`config.mk`:
```
export PLATFORM = asap7
export DESIGN_NAME = wishbone_ctrl_classic_flat
export DESIGN_NICKNAME = d
export VERILOG_FILES = /design/src/rtl/wishbone_pkg.sv /design/src/rtl/wishbone_ctrl_classic_if.sv /design/src/rtl/wishbone_ctrl_classic.sv /design/src/flat_wrapper.sv
export SDC_FILE = /design/constraint.sdc
export NUM_CORES = 1
export LEC_CHECK = 0
export CAP_MARGIN = 10
export CORE_MARGIN = 3
export CORE_UTILIZATION = 65
export CORNER = WC
export CTS_CLUSTER_DIAMETER = 40
export CTS_CLUSTER_SIZE = 20
export DETAILED_ROUTE_END_ITERATION = 10
export DONT_BUFFER_PORTS = 1
export GPL_ROUTABILITY_DRIVEN = 0
export GPL_TIMING_DRIVEN = 1
export HOLD_SLACK_MARGIN = 12.0
export PLACE_DENSITY = 0.93
export RECOVER_POWER = 25
export SETUP_SLACK_MARGIN = 50.0
export SLEW_MARGIN = 5
export SYNTH_ARGS = -nofsm -noshare
export SYNTH_HDL_FRONTEND = slang
export SYNTH_SLANG_ARGS = --single-unit
```
`constraint.sdc`:
```
# times in ps, capacitances in fF
create_clock -name clk_i -period 410 [get_ports clk_i]
set_input_delay 0 -clock clk_i [delete_from_list [all_inputs] [get_ports clk_i]]
set_output_delay 0 -clock clk_i [all_outputs]
set_load 0.5 [all_outputs]
```
`src/rtl/wishbone_pkg.sv`:
```
// Shared Wishbone definitions: controller FSM states, default timeout and
// the sizing rule for the controller's wait counter.
package wishbone_pkg;

  typedef enum logic {
    WB_CTRL_IDLE,
    WB_CTRL_ACTIVE
  } wb_ctrl_state_t;

  localparam int WB_CTRL_TIMEOUT_DEFAULT = 15;

  // Wait counter width: wide enough to hold TIMEOUT, never narrower than one bit.
  function automatic int wb_cnt_width(input int timeout);
    return (timeout < 1) ? 1 : $clog2(timeout + 1);
  endfunction

endpackage

```
`src/rtl/wishbone_ctrl_classic_if.sv`:
```
// Request/response handshake plus Wishbone Classic master-side bus for the
// controller adapter. master = controller view, slave = requester/device view.
interface wishbone_ctrl_classic_if #(
  parameter int DAT_WIDTH = 8,
  parameter int ADR_WIDTH = 8
);
  logic                 req;
  logic                 req_ready;
  logic                 req_we;
  logic [ADR_WIDTH-1:0] req_adr;
  logic [DAT_WIDTH-1:0] req_wdata;
  logic                 resp_valid;
  logic [DAT_WIDTH-1:0] resp_rdata;
  logic                 resp_timeout;
  logic                 cyc_o;
  logic                 stb_o;
  logic                 we_o;
  logic [ADR_WIDTH-1:0] adr_o;
  logic [DAT_WIDTH-1:0] dat_o;
  logic [DAT_WIDTH-1:0] dat_i;
  logic                 ack_i;

  modport master (
    input  req, req_we, req_adr, req_wdata, dat_i, ack_i,
    output req_ready, resp_valid, resp_rdata, resp_timeout,
    output cyc_o, stb_o, we_o, adr_o, dat_o
  );

  modport slave (
    output req, req_we, req_adr, req_wdata, dat_i, ack_i,
    input  req_ready, resp_valid, resp_rdata, resp_timeout,
    input  cyc_o, stb_o, we_o, adr_o, dat_o
  );

endinterface

```
`src/rtl/wishbone_ctrl_classic.sv`:
```
// Wishbone B4 Classic controller: one request becomes one read/write bus cycle,
// answered by a single-cycle response pulse carrying read data or a timeout flag.
module wishbone_ctrl_classic
  import wishbone_pkg::*;
#(
  parameter int DAT_WIDTH = 8,
  parameter int ADR_WIDTH = 8,
  parameter int TIMEOUT   = WB_CTRL_TIMEOUT_DEFAULT
) (
  input logic clk_i,
  input logic rst_i,
  wishbone_ctrl_classic_if.master bus
);

  localparam int CNT_W = wb_cnt_width(TIMEOUT);
  localparam logic [CNT_W-1:0] CNT_MAX = '1;
  localparam logic [CNT_W-1:0] TO_CNT  = CNT_W'(TIMEOUT);

  wb_ctrl_state_t       state_reg;
  logic [CNT_W-1:0]     cnt_reg;
  logic [CNT_W-1:0]     cnt_next;
  logic                 timeout_hit;
  logic                 cyc_reg;
  logic                 stb_reg;
  logic                 we_reg;
  logic [ADR_WIDTH-1:0] adr_reg;
  logic [DAT_WIDTH-1:0] dat_reg;
  logic                 resp_valid_reg;
  logic [DAT_WIDTH-1:0] resp_rdata_reg;
  logic                 resp_timeout_reg;

  // Saturating increment so a long stall with the timeout disabled never wraps.
  assign cnt_next    = (cnt_reg == CNT_MAX) ? cnt_reg : cnt_reg + 1'b1;
  assign timeout_hit = (TIMEOUT != 0) && (cnt_next == TO_CNT);

  assign bus.req_ready    = (state_reg == WB_CTRL_IDLE) && !rst_i;
  assign bus.cyc_o        = cyc_reg;
  assign bus.stb_o        = stb_reg;
  assign bus.we_o         = we_reg;
  assign bus.adr_o        = adr_reg;
  assign bus.dat_o        = dat_reg;
  assign bus.resp_valid   = resp_valid_reg;
  assign bus.resp_rdata   = resp_rdata_reg;
  assign bus.resp_timeout = resp_timeout_reg;

  always_ff @(posedge clk_i) begin
    if (rst_i) begin
      state_reg        <= WB_CTRL_IDLE;
      cnt_reg          <= '0;
      cyc_reg          <= 1'b0;
      stb_reg          <= 1'b0;
      we_reg           <= 1'b0;
      adr_reg          <= '0;
      dat_reg          <= '0;
      resp_valid_reg   <= 1'b0;
      resp_rdata_reg   <= '0;
      resp_timeout_reg <= 1'b0;
    end else begin
      resp_valid_reg <= 1'b0;
      case (state_reg)
        WB_CTRL_IDLE: begin
          if (bus.req) begin
            adr_reg   <= bus.req_adr;
            we_reg    <= bus.req_we;
            dat_reg   <= bus.req_we ? bus.req_wdata : '0;
            cyc_reg   <= 1'b1;
            stb_reg   <= 1'b1;
            cnt_reg   <= '0;
            state_reg <= WB_CTRL_ACTIVE;
          end
        end
        WB_CTRL_ACTIVE: begin
          // Ack is checked first so an ack on the timeout edge still completes normally.
          if (bus.ack_i) begin
            cyc_reg          <= 1'b0;
            stb_reg          <= 1'b0;
            we_reg           <= 1'b0;
            resp_valid_reg   <= 1'b1;
            resp_rdata_reg   <= we_reg ? '0 : bus.dat_i;
            resp_timeout_reg <= 1'b0;
            state_reg        <= WB_CTRL_IDLE;
          end else begin
            cnt_reg <= cnt_next;
            if (timeout_hit) begin
              cyc_reg          <= 1'b0;
              stb_reg          <= 1'b0;
              we_reg           <= 1'b0;
              resp_valid_reg   <= 1'b1;
              resp_rdata_reg   <= '0;
              resp_timeout_reg <= 1'b1;
              state_reg        <= WB_CTRL_IDLE;
            end
          end
        end
        default: state_reg <= WB_CTRL_IDLE;
      endcase
    end
  end

endmodule

```
`src/flat_wrapper.sv`:
```
// flat-port wrapper written by rule: the top's interface ports become plain ports
module wishbone_ctrl_classic_flat import wishbone_pkg::*;
#(
  parameter int DAT_WIDTH = 8,
  parameter int ADR_WIDTH = 8,
  parameter int TIMEOUT   = WB_CTRL_TIMEOUT_DEFAULT
)
  (clk_i, rst_i, bus_req, bus_req_we, bus_req_adr, bus_req_wdata, bus_dat_i, bus_ack_i, bus_req_ready, bus_resp_valid, bus_resp_rdata, bus_resp_timeout, bus_cyc_o, bus_stb_o, bus_we_o, bus_adr_o, bus_dat_o);
  wishbone_ctrl_classic_if #(.DAT_WIDTH(DAT_WIDTH), .ADR_WIDTH(ADR_WIDTH)) bus_i ();
  input logic clk_i;
  input logic rst_i;
  input wire logic [$bits(bus_i.req)-1:0] bus_req;
  input wire logic [$bits(bus_i.req_we)-1:0] bus_req_we;
  input wire logic [$bits(bus_i.req_adr)-1:0] bus_req_adr;
  input wire logic [$bits(bus_i.req_wdata)-1:0] bus_req_wdata;
  input wire logic [$bits(bus_i.dat_i)-1:0] bus_dat_i;
  input wire logic [$bits(bus_i.ack_i)-1:0] bus_ack_i;
  output wire logic [$bits(bus_i.req_ready)-1:0] bus_req_ready;
  output wire logic [$bits(bus_i.resp_valid)-1:0] bus_resp_valid;
  output wire logic [$bits(bus_i.resp_rdata)-1:0] bus_resp_rdata;
  output wire logic [$bits(bus_i.resp_timeout)-1:0] bus_resp_timeout;
  output wire logic [$bits(bus_i.cyc_o)-1:0] bus_cyc_o;
  output wire logic [$bits(bus_i.stb_o)-1:0] bus_stb_o;
  output wire logic [$bits(bus_i.we_o)-1:0] bus_we_o;
  output wire logic [$bits(bus_i.adr_o)-1:0] bus_adr_o;
  output wire logic [$bits(bus_i.dat_o)-1:0] bus_dat_o;
  assign bus_i.req = bus_req;
  assign bus_i.req_we = bus_req_we;
  assign bus_i.req_adr = bus_req_adr;
  assign bus_i.req_wdata = bus_req_wdata;
  assign bus_i.dat_i = bus_dat_i;
  assign bus_i.ack_i = bus_ack_i;
  assign bus_req_ready = bus_i.req_ready;
  assign bus_resp_valid = bus_i.resp_valid;
  assign bus_resp_rdata = bus_i.resp_rdata;
  assign bus_resp_timeout = bus_i.resp_timeout;
  assign bus_cyc_o = bus_i.cyc_o;
  assign bus_stb_o = bus_i.stb_o;
  assign bus_we_o = bus_i.we_o;
  assign bus_adr_o = bus_i.adr_o;
  assign bus_dat_o = bus_i.dat_o;
  wishbone_ctrl_classic #(.DAT_WIDTH(DAT_WIDTH), .ADR_WIDTH(ADR_WIDTH), .TIMEOUT(TIMEOUT)) u_core (.clk_i(clk_i), .rst_i(rst_i), .bus(bus_i));
endmodule
```
# Word-level counts from Yosys, hierarchy flattened
# Index checks and enable logic that the tools add are counted.
dict set report word_totals {
  ff_bits 33
  inputBits 29
  output_inout_bits 30
  elab_cells 46
}
dict set report classes {
  n_addsub 1
  n_eq_ne 5
  muxes 22
  bitwise 1
  reduce_logical 8
}
# op count
set ops {}
lappend ops {{$mux W8} 4}
lappend ops {{$mux W4} 3}
lappend ops {{$mux W1} 11}
lappend ops {{$eq A4 B4 Y1 const B} 2}
lappend ops {{$pmux W4 S2} 1}
lappend ops {{$reduce_and A2 Y1} 4}
lappend ops {{$pmux W1 S2} 3}
lappend ops {{$add A4 B1 Y4 const B} 1}
lappend ops {{$ne A2 B2 Y1 const B} 2}
lappend ops {{$ne A3 B3 Y1 const B} 1}
lappend ops {{$reduce_bool A2 Y1} 1}
lappend ops {{$reduce_or A2 Y1} 1}
lappend ops {{$logic_and A1 B1 Y1} 1}
lappend ops {{$logic_not A1 Y1} 1}
lappend ops {{$not A1 Y1} 1}

# Longest topological paths before layout
# Gate-level depths: netlist of the first run.
dict set report depth {
  ltp_word 6
  ltp_mapped 6
  ltp_nobuf 3
}

# Worst setup path before layout of the first run
# OpenSTA, ideal clock, no wires.
dict set report synth_path {
  path_kind {flip-flop to flip-flop}
  from {reg u_core.state_reg}
  to {reg u_core.resp_rdata_reg[0], in the netlist u_core.bus.resp_rdata[0]}
  setup_ps 27.6
  arrival_ps 267.8
  required_ps 382.4
  path_slack_ps 114.6
  path_stages_with_launch 6
  path_buffers 2
  period_less_slack_ps 295.4
  cell_sequence {DFFHQNx1 > BUFx6f > INVx1 > AND4x2 > AO32x1 > BUFx2}
}
dict set report synth_between {
  elab_chain_cells 1
}
# element line
set synth_rtl {}
lappend synth_rtl {{from (decl)} wishbone_ctrl_classic.sv:19} ;# wb_ctrl_state_t state_reg;
lappend synth_rtl {{from (signal assigned)} wishbone_ctrl_classic.sv:48} ;# state_reg <= WB_CTRL_IDLE;
lappend synth_rtl {{from (signal assigned)} wishbone_ctrl_classic.sv:69} ;# state_reg <= WB_CTRL_ACTIVE;
lappend synth_rtl {{from (signal assigned)} wishbone_ctrl_classic.sv:81} ;# state_reg <= WB_CTRL_IDLE;
lappend synth_rtl {{$reduce_and A2 Y1 (no line)} -}
lappend synth_rtl {{to (signal assigned)} wishbone_ctrl_classic.sv:79} ;# resp_rdata_reg <= we_reg ? '0 : bus.dat_i;
lappend synth_rtl {{to (decl)} wishbone_ctrl_classic.sv:29} ;# logic [DAT_WIDTH-1:0] resp_rdata_reg;
# No other way between the ends.
# A chain may end at the register's enable or synchronous reset.

# Final worst setup path of the first run
dict set report layout_path {
  from {reg u_core.state_reg}
  to {reg u_core.resp_timeout_reg, in the netlist u_core.bus.resp_timeout}
}
dict set report layout_between {
  elab_chain_cells 1
}
# element line
set layout_rtl {}
lappend layout_rtl {{$reduce_and A2 Y1 (no line)} -}
lappend layout_rtl {{to (signal assigned)} wishbone_ctrl_classic.sv:57} ;# resp_timeout_reg <= 1'b0;
lappend layout_rtl {{to (signal assigned)} wishbone_ctrl_classic.sv:80} ;# resp_timeout_reg <= 1'b0;
lappend layout_rtl {{to (signal assigned)} wishbone_ctrl_classic.sv:90} ;# resp_timeout_reg <= 1'b1;
lappend layout_rtl {{to (decl)} wishbone_ctrl_classic.sv:30} ;# logic resp_timeout_reg;
# No other way between the ends.

==> summary.md, run 1 <==
| Metric | Value |
|---|---|
| Status | finished, final reports clean |
| M4 WL post-DR | 173 um |
| Row cnt | 19 |
| Core Area | 28.53 sq um |
| Share of total power in combinational logic | 0.175 |
| Net Sw Frac | 0.2703 |
| Largest family of logic cells by synthesized area | buffers and inverters |
| Period utilization | 0.8808 |
| Synthesized Nets | 190 |
| RSZ-0062 raised after global routing | no |
| MaxCap Viol Count | 0 |
| Setup CP Type | flip-flop to flip-flop |
| Post-Syn Area | 20.37 sq um |
| Total vias in the final route | 2,197 |
| Final Power | 0.1632 mW |
| DR DRC count | 0 |
| Congestion Overflow GR | 0 |
| Static Leakage | 332.2 nW |
| H-tree Lvls | 2 |
| Root Driver | BUFx2 |
| Clock buffer depth | 2 |
| Post-route ant nets | 0 |
| Die Ht | 11.60 um |
| Die ar. | 134.5 sq um |
| Critical Path AT | around 430 ps |
| Clock Sinks | 33 |
| Final hold vios | 0 |
| CTS clock-pin slew for the worst setup and hold paths | 52 ps |
| Netlist cell types | 24 |
| Critical path startpoint category | flip-flop |
| Synth Flop Type | DFFHQNx1 |
| Final setup fails | 0 |
| Core Util, Final | 0.9709 |
| Worst Skew | roughly 10 ps |
| Worst-Skew Late Latency | slightly above 80 ps |
| Int Power | roughly 0.12 mW |
| Tot GR Track Use | 0.06788 |
| IO Count | 59 |
| Setup TNS | 0 ps |
| DRT Wirelength | 933 um |
| Starting Density | 0.7138 |
| Routed M2 length | 205 um |
| R2R cell count | 6 |
| Vias in the first global route | 1,898 |
| N_diodes | 0 |
| Synth warnings | 1 |
| Cell count after synthesis | 161 |
| Synthesized area per cell | between 0.1 and 0.15 sq um |
| Clk network pwr share | 0.323 |
| Layout area overhead | 36.01% |
| Worst hold path type | input port to flip-flop |
| Critical Path Fanout Max | 5 |
| Critical Path End Type | flip-flop |
| DRT Pass-1 Iters | 4 |
| M3 WL | 440 um |
| PD cells | 5890 nW/um^2 |
| Post-layout min period | 361.1 ps |
| Nets | around 280 |
| Hold slack | 12.10 ps |
| Post-synthesis async set-or-reset flop share | 0 |
| Share of cells above drive strength 1 | 0.5565 |
| Final Non-Filler Cells | 286 |
| Cell Count Post-Placement | 167 |
| Worst-Margin Slew | 194.4 ps |
| NetSw | 0.04410 mW |
| Max-slew headroom | 0.3925 |
| DR iter-0 viols | 133 |
| Flop pwr share | 0.502 |
| Max Slew Vio Count | 0 |
| Fmax achieved | 2.769 GHz |
| Req. time, crit path | 478 ps |
| Commonest non-fill, non-tap cell in the layout | BUFx2 |
| Commonest non-fill, non-tap cells in the layout | BUFx2, INVx1, DFFHQNx1 |
| Sequential area share after synthesis | 0.4724 |
| WL/cell | 3.262 um |
| TritonCTS Buffers | 5 |
| HPWL Detailed | 374.7 um |
| Cell Area, Placed | about 19 sq um |
| Via density | 7.682 |
| CTS tree | done |
| Hold path cells | 4 |
| Final worst setup slack | a little under 50 ps |
| Compound-Gate Fraction of Synth Area | 0.1883 |
| Design area | 27.70 sq um |
| Simple-gate portion of the synthesized area | 0.1260 |
| Fraction of the mapped netlist area in adder cells | 0 |
| Die X-Extent | approximately 12 um |
| Worst VDD drop | between 4 and 5 mV |
| Post-synthesis xor/xnor area fraction | 0 |
| Worst slack, placed | 87.81 ps |
| Port Buffer Count | 0 |
| Maximum number of pins on one net before global-route repair | 26 |
| Global-route wire length before repair | 1118 um |
| Post-synthesis register bit count | 33 |
final timing paths:
| check | startpoint | to | slack (ps) |
|---|---|---|---|
| min reg2reg | u_core.bus.cyc_o | u_core.bus.cyc_o | 111 |
| min | bus_req_we | u_core.bus.we_o | 12 |
| max | u_core.state_reg | u_core.bus.resp_timeout | 49 |
| max reg2reg | u_core.state_reg | u_core.bus.resp_timeout | 49 |
per-layer routing:
metal	part of all wire	GRT usage	vias to the layer above
M6	0	0	0
M4	0.19	0.05029	95
M2	0.22	0.1029	1089
M5	0.12	0.03656	2
M3	0.47	0.1435	332
M1	-	-	679
M7	0	0	-
cell usage after synthesis (all sizes together) (5+ instances only):
| cell type | count | share of area |
|---|---|---|
| BUF | 34 | 0.14 |
| INV | 34 | 0.073 |
| DFFHQN | 33 | 0.47 |
| AO32 | 16 | 0.092 |
| NAND2 | 11 | 0.050 |
| OA211 | 10 | 0.057 |
| NOR2 | 5 | 0.021 |
what timing repair did:
item / 4_1_cts / 5_1_grt
hold endpoints to repair: 33 / 3
hold buffers: 101 / 5
gates resized for setup: 0 / 1
setup buffers: 0 / 5
setup endpoints to repair: 0 / 9
layout make-up:
| type | instances | area (sq um) |
|---|---|---|
| fill | 39 | 0.8311 |
| tap | 38 | 1.108 |
| inverter | 34 | 1.487 |
| sequential | 33 | 9.637 |
| multi-input combinational | 60 | 6.401 |
| timing repair buffer | 113 | 8.267 |
| clock buffer | 8 | 0.8019 |
critical path, cell delays in order, from the launching register on:
cell	delay (ps)
DFFHQNx2	125
BUFx3	47
OR4x1	57
AO221x1	47
BUFx2	31
INVx1	14
BUFx2	27
cell families (layout without fill, tap and decap cells):
kind of cell / after synthesis / after routing
AO/OA/AOI/OAI: 33 / 33
buffers and inverters: 68 / 155
AND/OR/NAND/NOR: 27 / 27
flip-flops: 33 / 33
power by group through the flow:
stage,logic [mW],clock network (mW),registers (mW)
floorplan,0.0154,0,0.0841
finish,0.0285,0.0527,0.0819
global placement,0.0118,0,0.0846
detailed placement,0.0121,0,0.0847
global route,0.0291,0.0536,0.0820
CTS,0.0243,0.0488,0.0816
Power figures use the tool's default switching activity.
==> inputs of run 2 (changes only) <==
Settings changed: ABC_AREA from default to 1, SETUP_SLACK_MARGIN 50.0 to 10.0.
==> run 2 against run 1 <==
  * Synthesized cell count increased by 11%
  * The run now fails in global routing (5_1_grt)
  * Area after synthesis increased by 8.5%
==> summary.md, run 2 <==
| Metric | Value |
|---|---|
| Status | stopped before the end |
| Failing step | global routing (5_1_grt) |
| First Err | [ERROR DPL-0038] Utilization greater than 100%, impossible to legalize |
| Synth Flop Type | DFFHQNx1 |
| Crit. endpoint post-GRT repair | u_core.bus.resp_rdata[0]$_SDFFE_PP0P_/D |
| Synth warnings | 1 |
| Maximum number of pins on one net before global-route repair | 19 |
| Top cell types by occurrence after synthesis | INVx1, DFFHQNx1, OAI21x1 |
| HPWL Detailed | 416.5 um |
| Root Driver | BUFx2 |
| IO Count | between 50 and 60 |
| Clock buffer depth | 2 |
| Synthesized Nets | 207 |
| Most frequent cell after synthesis | INVx1 |
| Sequential area share after synthesis | 0.4354 |
| Yosys top cell area share | 0.4354 |
| TritonCTS Buffers | 5 |
| Largest family of logic cells by synthesized area | compound AO/OA/AOI/OAI gates |
| Post-synth top area cell | DFFHQNx1 |
| Worst slack, placed | 77.49 ps |
| Compound-Gate Fraction of Synth Area | 0.2467 |
| Post-synthesis xor/xnor area fraction | 0 |
| Worst ep type | register input |
| Post-synthesis async set-or-reset flop share | 0 |
| Cell Count Post-Placement | 211 |
| Fraction of the mapped netlist area in adder cells | 0 |
| Post-synthesis register bit count | 33 |
| Netlist cell types | 23 |
| Die Ht | between 10 and 15 um |
| Clock Sinks | 33 |
| Row cnt | 20 |
| Port Buffer Count | 0 |
| Post-Syn Area | 22.10 sq um |
| Cell count after synthesis | 178 |
| Simple-gate portion of the synthesized area | 0.1695 |
| Die X-Extent | around 12 um |
| Synthesized area per cell | 0.1242 sq um |
| Area contributors post-synth | DFFHQNx1, OAI21x1, INVx1, AOI21x1, NAND2x1 |
| Starting Density | 0.7084 |
| H-tree Lvls | 2 |
-- run 2: cell types whose count changed after synthesis, sizes merged, moves of 2 or more --
cell,change
OAI21,+20
OR4,-2
BUF,-24
NAND2,+3
AND4,+6
INV,+17
AO22,+8
AO32,-16
AOI21,+14
OA211,-10
AND2,+3
-- run 2: cells by family after synthesis --
kind of cell | count (synthesis)
buffers and inverters | 61
and+or+nand+nor | 38
DFF | 33
AOI/OAI and AO/OA | 46
-- run 2: stage by stage --
stage	utilization	cell area, sq um
after CTS	0.9766	30.47
after detailed placement	0.7206	22.48
after global placement	0.7206	22.48
after floorplan	-	22.10
-- run 2: what timing repair did --
item / 4_1_cts
resized for setup: 0
hold endpoints to repair: 33
setup buffers: 0
hold buffers: 101
==> inputs of run 3 (changes only) <==
Settings changed: CORE_AREA from default to 3 3 11.1 11.3, CORE_MARGIN 3 to default, CORE_UTILIZATION 65 to default, CTS_CLUSTER_DIAMETER 40 to default, CTS_CLUSTER_SIZE 20 to default, DIE_AREA from default to 0 0 14.1 14.3, HOLD_SLACK_MARGIN 12.0 to default, PLACE_DENSITY 0.93 to default, PLACE_DENSITY_LB_ADDON from default to 0.15, SETUP_SLACK_MARGIN 10.0 to default.
==> run 3 against run 2 <==
  * The flow now finishes without violations
  * Area after synthesis is the same
  * Synthesized cell count is the same
==> summary.md, run 3 <==
| Metric | Value |
|---|---|
| Root Driver | BUFx2 |
| Period utilization | 0.9293 |
| Row cnt | 29 |
| Post-Syn Area | 22.10 sq um |
| Post-synthesis async set-or-reset flop share | 0 |
| Final worst setup slack | 28.97 ps |
| Worst hold path type | input port to flip-flop |
| Maximum number of pins on one net before global-route repair | 19 |
| RSZ-0062 raised after global routing | no |
| Netlist cell types | 23 |
| Synth Flop Type | DFFHQNx1 |
| Most frequent cell after synthesis | INVx1 |
| Status | finished, final reports clean |
| Max Slew Vio Count | 0 |
| Commonest non-fill, non-tap cell in the layout | BUFx2 |
| TritonCTS Buffers | 5 |
| Synthesized area per cell | roughly 0.12 sq um |
| MaxCap Viol Count | 0 |
| Via density | 5.191 |
| Vias in the first global route | 1,884 |
| Worst-Skew Late Latency | 77 ps |
| Die X-Extent | around 14 um |
| N_diodes | 0 |
| DR DRC count | 0 |
| CTS clock-pin slew for the worst setup and hold paths | 52 ps |
| Fmax achieved | about 2.6 GHz |
| Port Buffer Count | 0 |
| Post-synthesis register bit count | 33 |
| Req. time, crit path | approximately 470 ps |
| Die ar. | roughly 200 sq um |
| Tot GR Track Use | 0.03571 |
| Total vias in the final route | 1,796 |
| Critical path startpoint category | flip-flop |
| Static Leakage | 400.2 nW |
| Clock buffer depth | 2 |
| Sequential area share after synthesis | 0.4354 |
| IO Count | 59 |
| Critical Path Fanout Max | 10 |
| Layout area overhead | 44.66% |
| Post-synth top area cell | DFFHQNx1 |
| Filler cells | 329 |
| Setup CP Type | flip-flop to flip-flop |
| Post-route ant nets | 0 |
| Global-route wire length before repair | 901 um |
| Core Area | 63.00 sq um |
| Worst slack, placed | between 70 and 80 ps |
| Max-slew headroom | 0.5431 |
| Area contributors post-synth | DFFHQNx1, OAI21x1, INVx1, AOI21x1, NAND2x1 |
| DRT Pass-1 Iters | 4 |
| Critical Path AT | 439 ps |
| Starting Density | 0.3508 |
| Final Power | 0.1680 mW |
| Clock Sinks | 33 |
| PD cells | 5254 nW/um^2 |
| HPWL Detailed | between 400 and 500 um |
| Setup TNS | 0 ps |
| H-tree Lvls | 2 |
| CTS tree | done |
| Worst-Margin Slew | roughly 150 ps |
| Congestion Overflow GR | 0 |
| Yosys top cell area share | 0.4354 |
| Synth warnings | 1 |
| DRT Wirelength | 579 um |
| Synthesized Nets | around 210 |
| Nets | about 320 |
| DR iter-0 viols | 14 |
| Final hold vios | 0 |
| Critical Path End Type | flip-flop |
| Top cell types by occurrence after synthesis | INVx1, DFFHQNx1, OAI21x1 |
| WL/cell | 1.673 um |
| Worst VDD drop | 1.442 mV |
| Final setup fails | 0 |
| Design area | 31.97 sq um |
| Worst Skew | 7.646 ps |
| Cell count after synthesis | 178 |
| Post-layout min period | between 300 and 400 ps |
| Share of cells above drive strength 1 | 0.4618 |
| Commonest non-fill, non-tap cells in the layout | BUFx2, INVx1, DFFHQNx1 |
| Cell Area, Placed | 23.02 sq um |
| Die Ht | 14.30 um |
==> run 3: cell counts after synthesis <==
Identical to the previous run, type by type.
==> run 3: logic make-up (layout without fill, tap and decap cells) <==
logic type | after synthesis | after routing | synth area share
AOI/OAI and AO/OA | 46 | 46 | 0.2467
buffers and inverters | 61 | 171 | 0.1484
DFF | 33 | 33 | 0.4354
and+or+nand+nor | 38 | 38 | 0.1695
==> run 3: final cells by class <==
class / instances / area, sq um / area share
clock buffer: 7 / 0.9185 / 0.02873
clock inverter: 1 / 0.07290 / 0.002280
inverter: 51 / 2.274 / 0.07114
multi-input combinational: 84 / 9.200 / 0.2877
sequential: 33 / 9.637 / 0.3014
tap: 58 / 1.691 / 0.05290
timing repair buffer: 112 / 8.179 / 0.2558
==> run 3: worst paths after layout <==
path	startpoint	endpoint	slack, ps	cells after the start
worst min-delay path	bus_req_we	u_core.bus.dat_o[2]	7	4
worst max register to register	u_core.state_reg	u_core.bus.resp_rdata[3]	29	7
worst min register to register	u_core.cnt_reg[3]	u_core.cnt_reg[2]	108	3
worst max-delay path	u_core.state_reg	u_core.bus.resp_rdata[3]	29	7
==> run 3: report_power, final <==
group | switching [mW] | total, mW | internal, mW
Combinational | 0.0131 | 0.0276 | 0.0142
Clock | 0.0264 | 0.0596 | 0.0331
Sequential | 0.00187 | 0.0808 | 0.0788
Total | 0.0414 | 0.168 | 0.126
==> run 3: routing by layer <==
layer	up-vias	track usage	part of all wire	wire, um
M6	0	0	0	0
M2	896	0.05850	0.30	173
M7	-	0	0	0
M3	85	0.06996	0.47	273
M5	0	0.02360	0.11	65
M1	766	-	-	-
M4	49	0.02332	0.12	67
==> run 3: repair_timing <==
item | in CTS | in global routing
hold buffers | 101 | 8
setup buffers | 0 | 0
gates resized for setup | 0 | 1
endpoints found under the setup margin | 0 | 2
endpoints found under the hold margin | 33 | 8
==> run 3: worst max-delay path, cell delays in order (launching register included) <==
cell,delay [ps]
DFFHQNx2,135
INVx2,55
AND4x1,55
BUFx2,28
INVx1,10
BUFx2,28
AOI21x1,16
BUFx2,34
==> run 3: stage by stage <==
stage | hold WS [ps] | util | cells
5_1_grt | 3.468 | 0.5075 | 346
6_report | 6.620 | 0.5075 | 346
4_1_cts | -14.35 | 0.4980 | 338
3_3_place_gp | -4.091 | 0.3654 | 229
3_5_place_dp | -3.280 | 0.3654 | 229
2_1_floorplan | 6.656 | - | 178
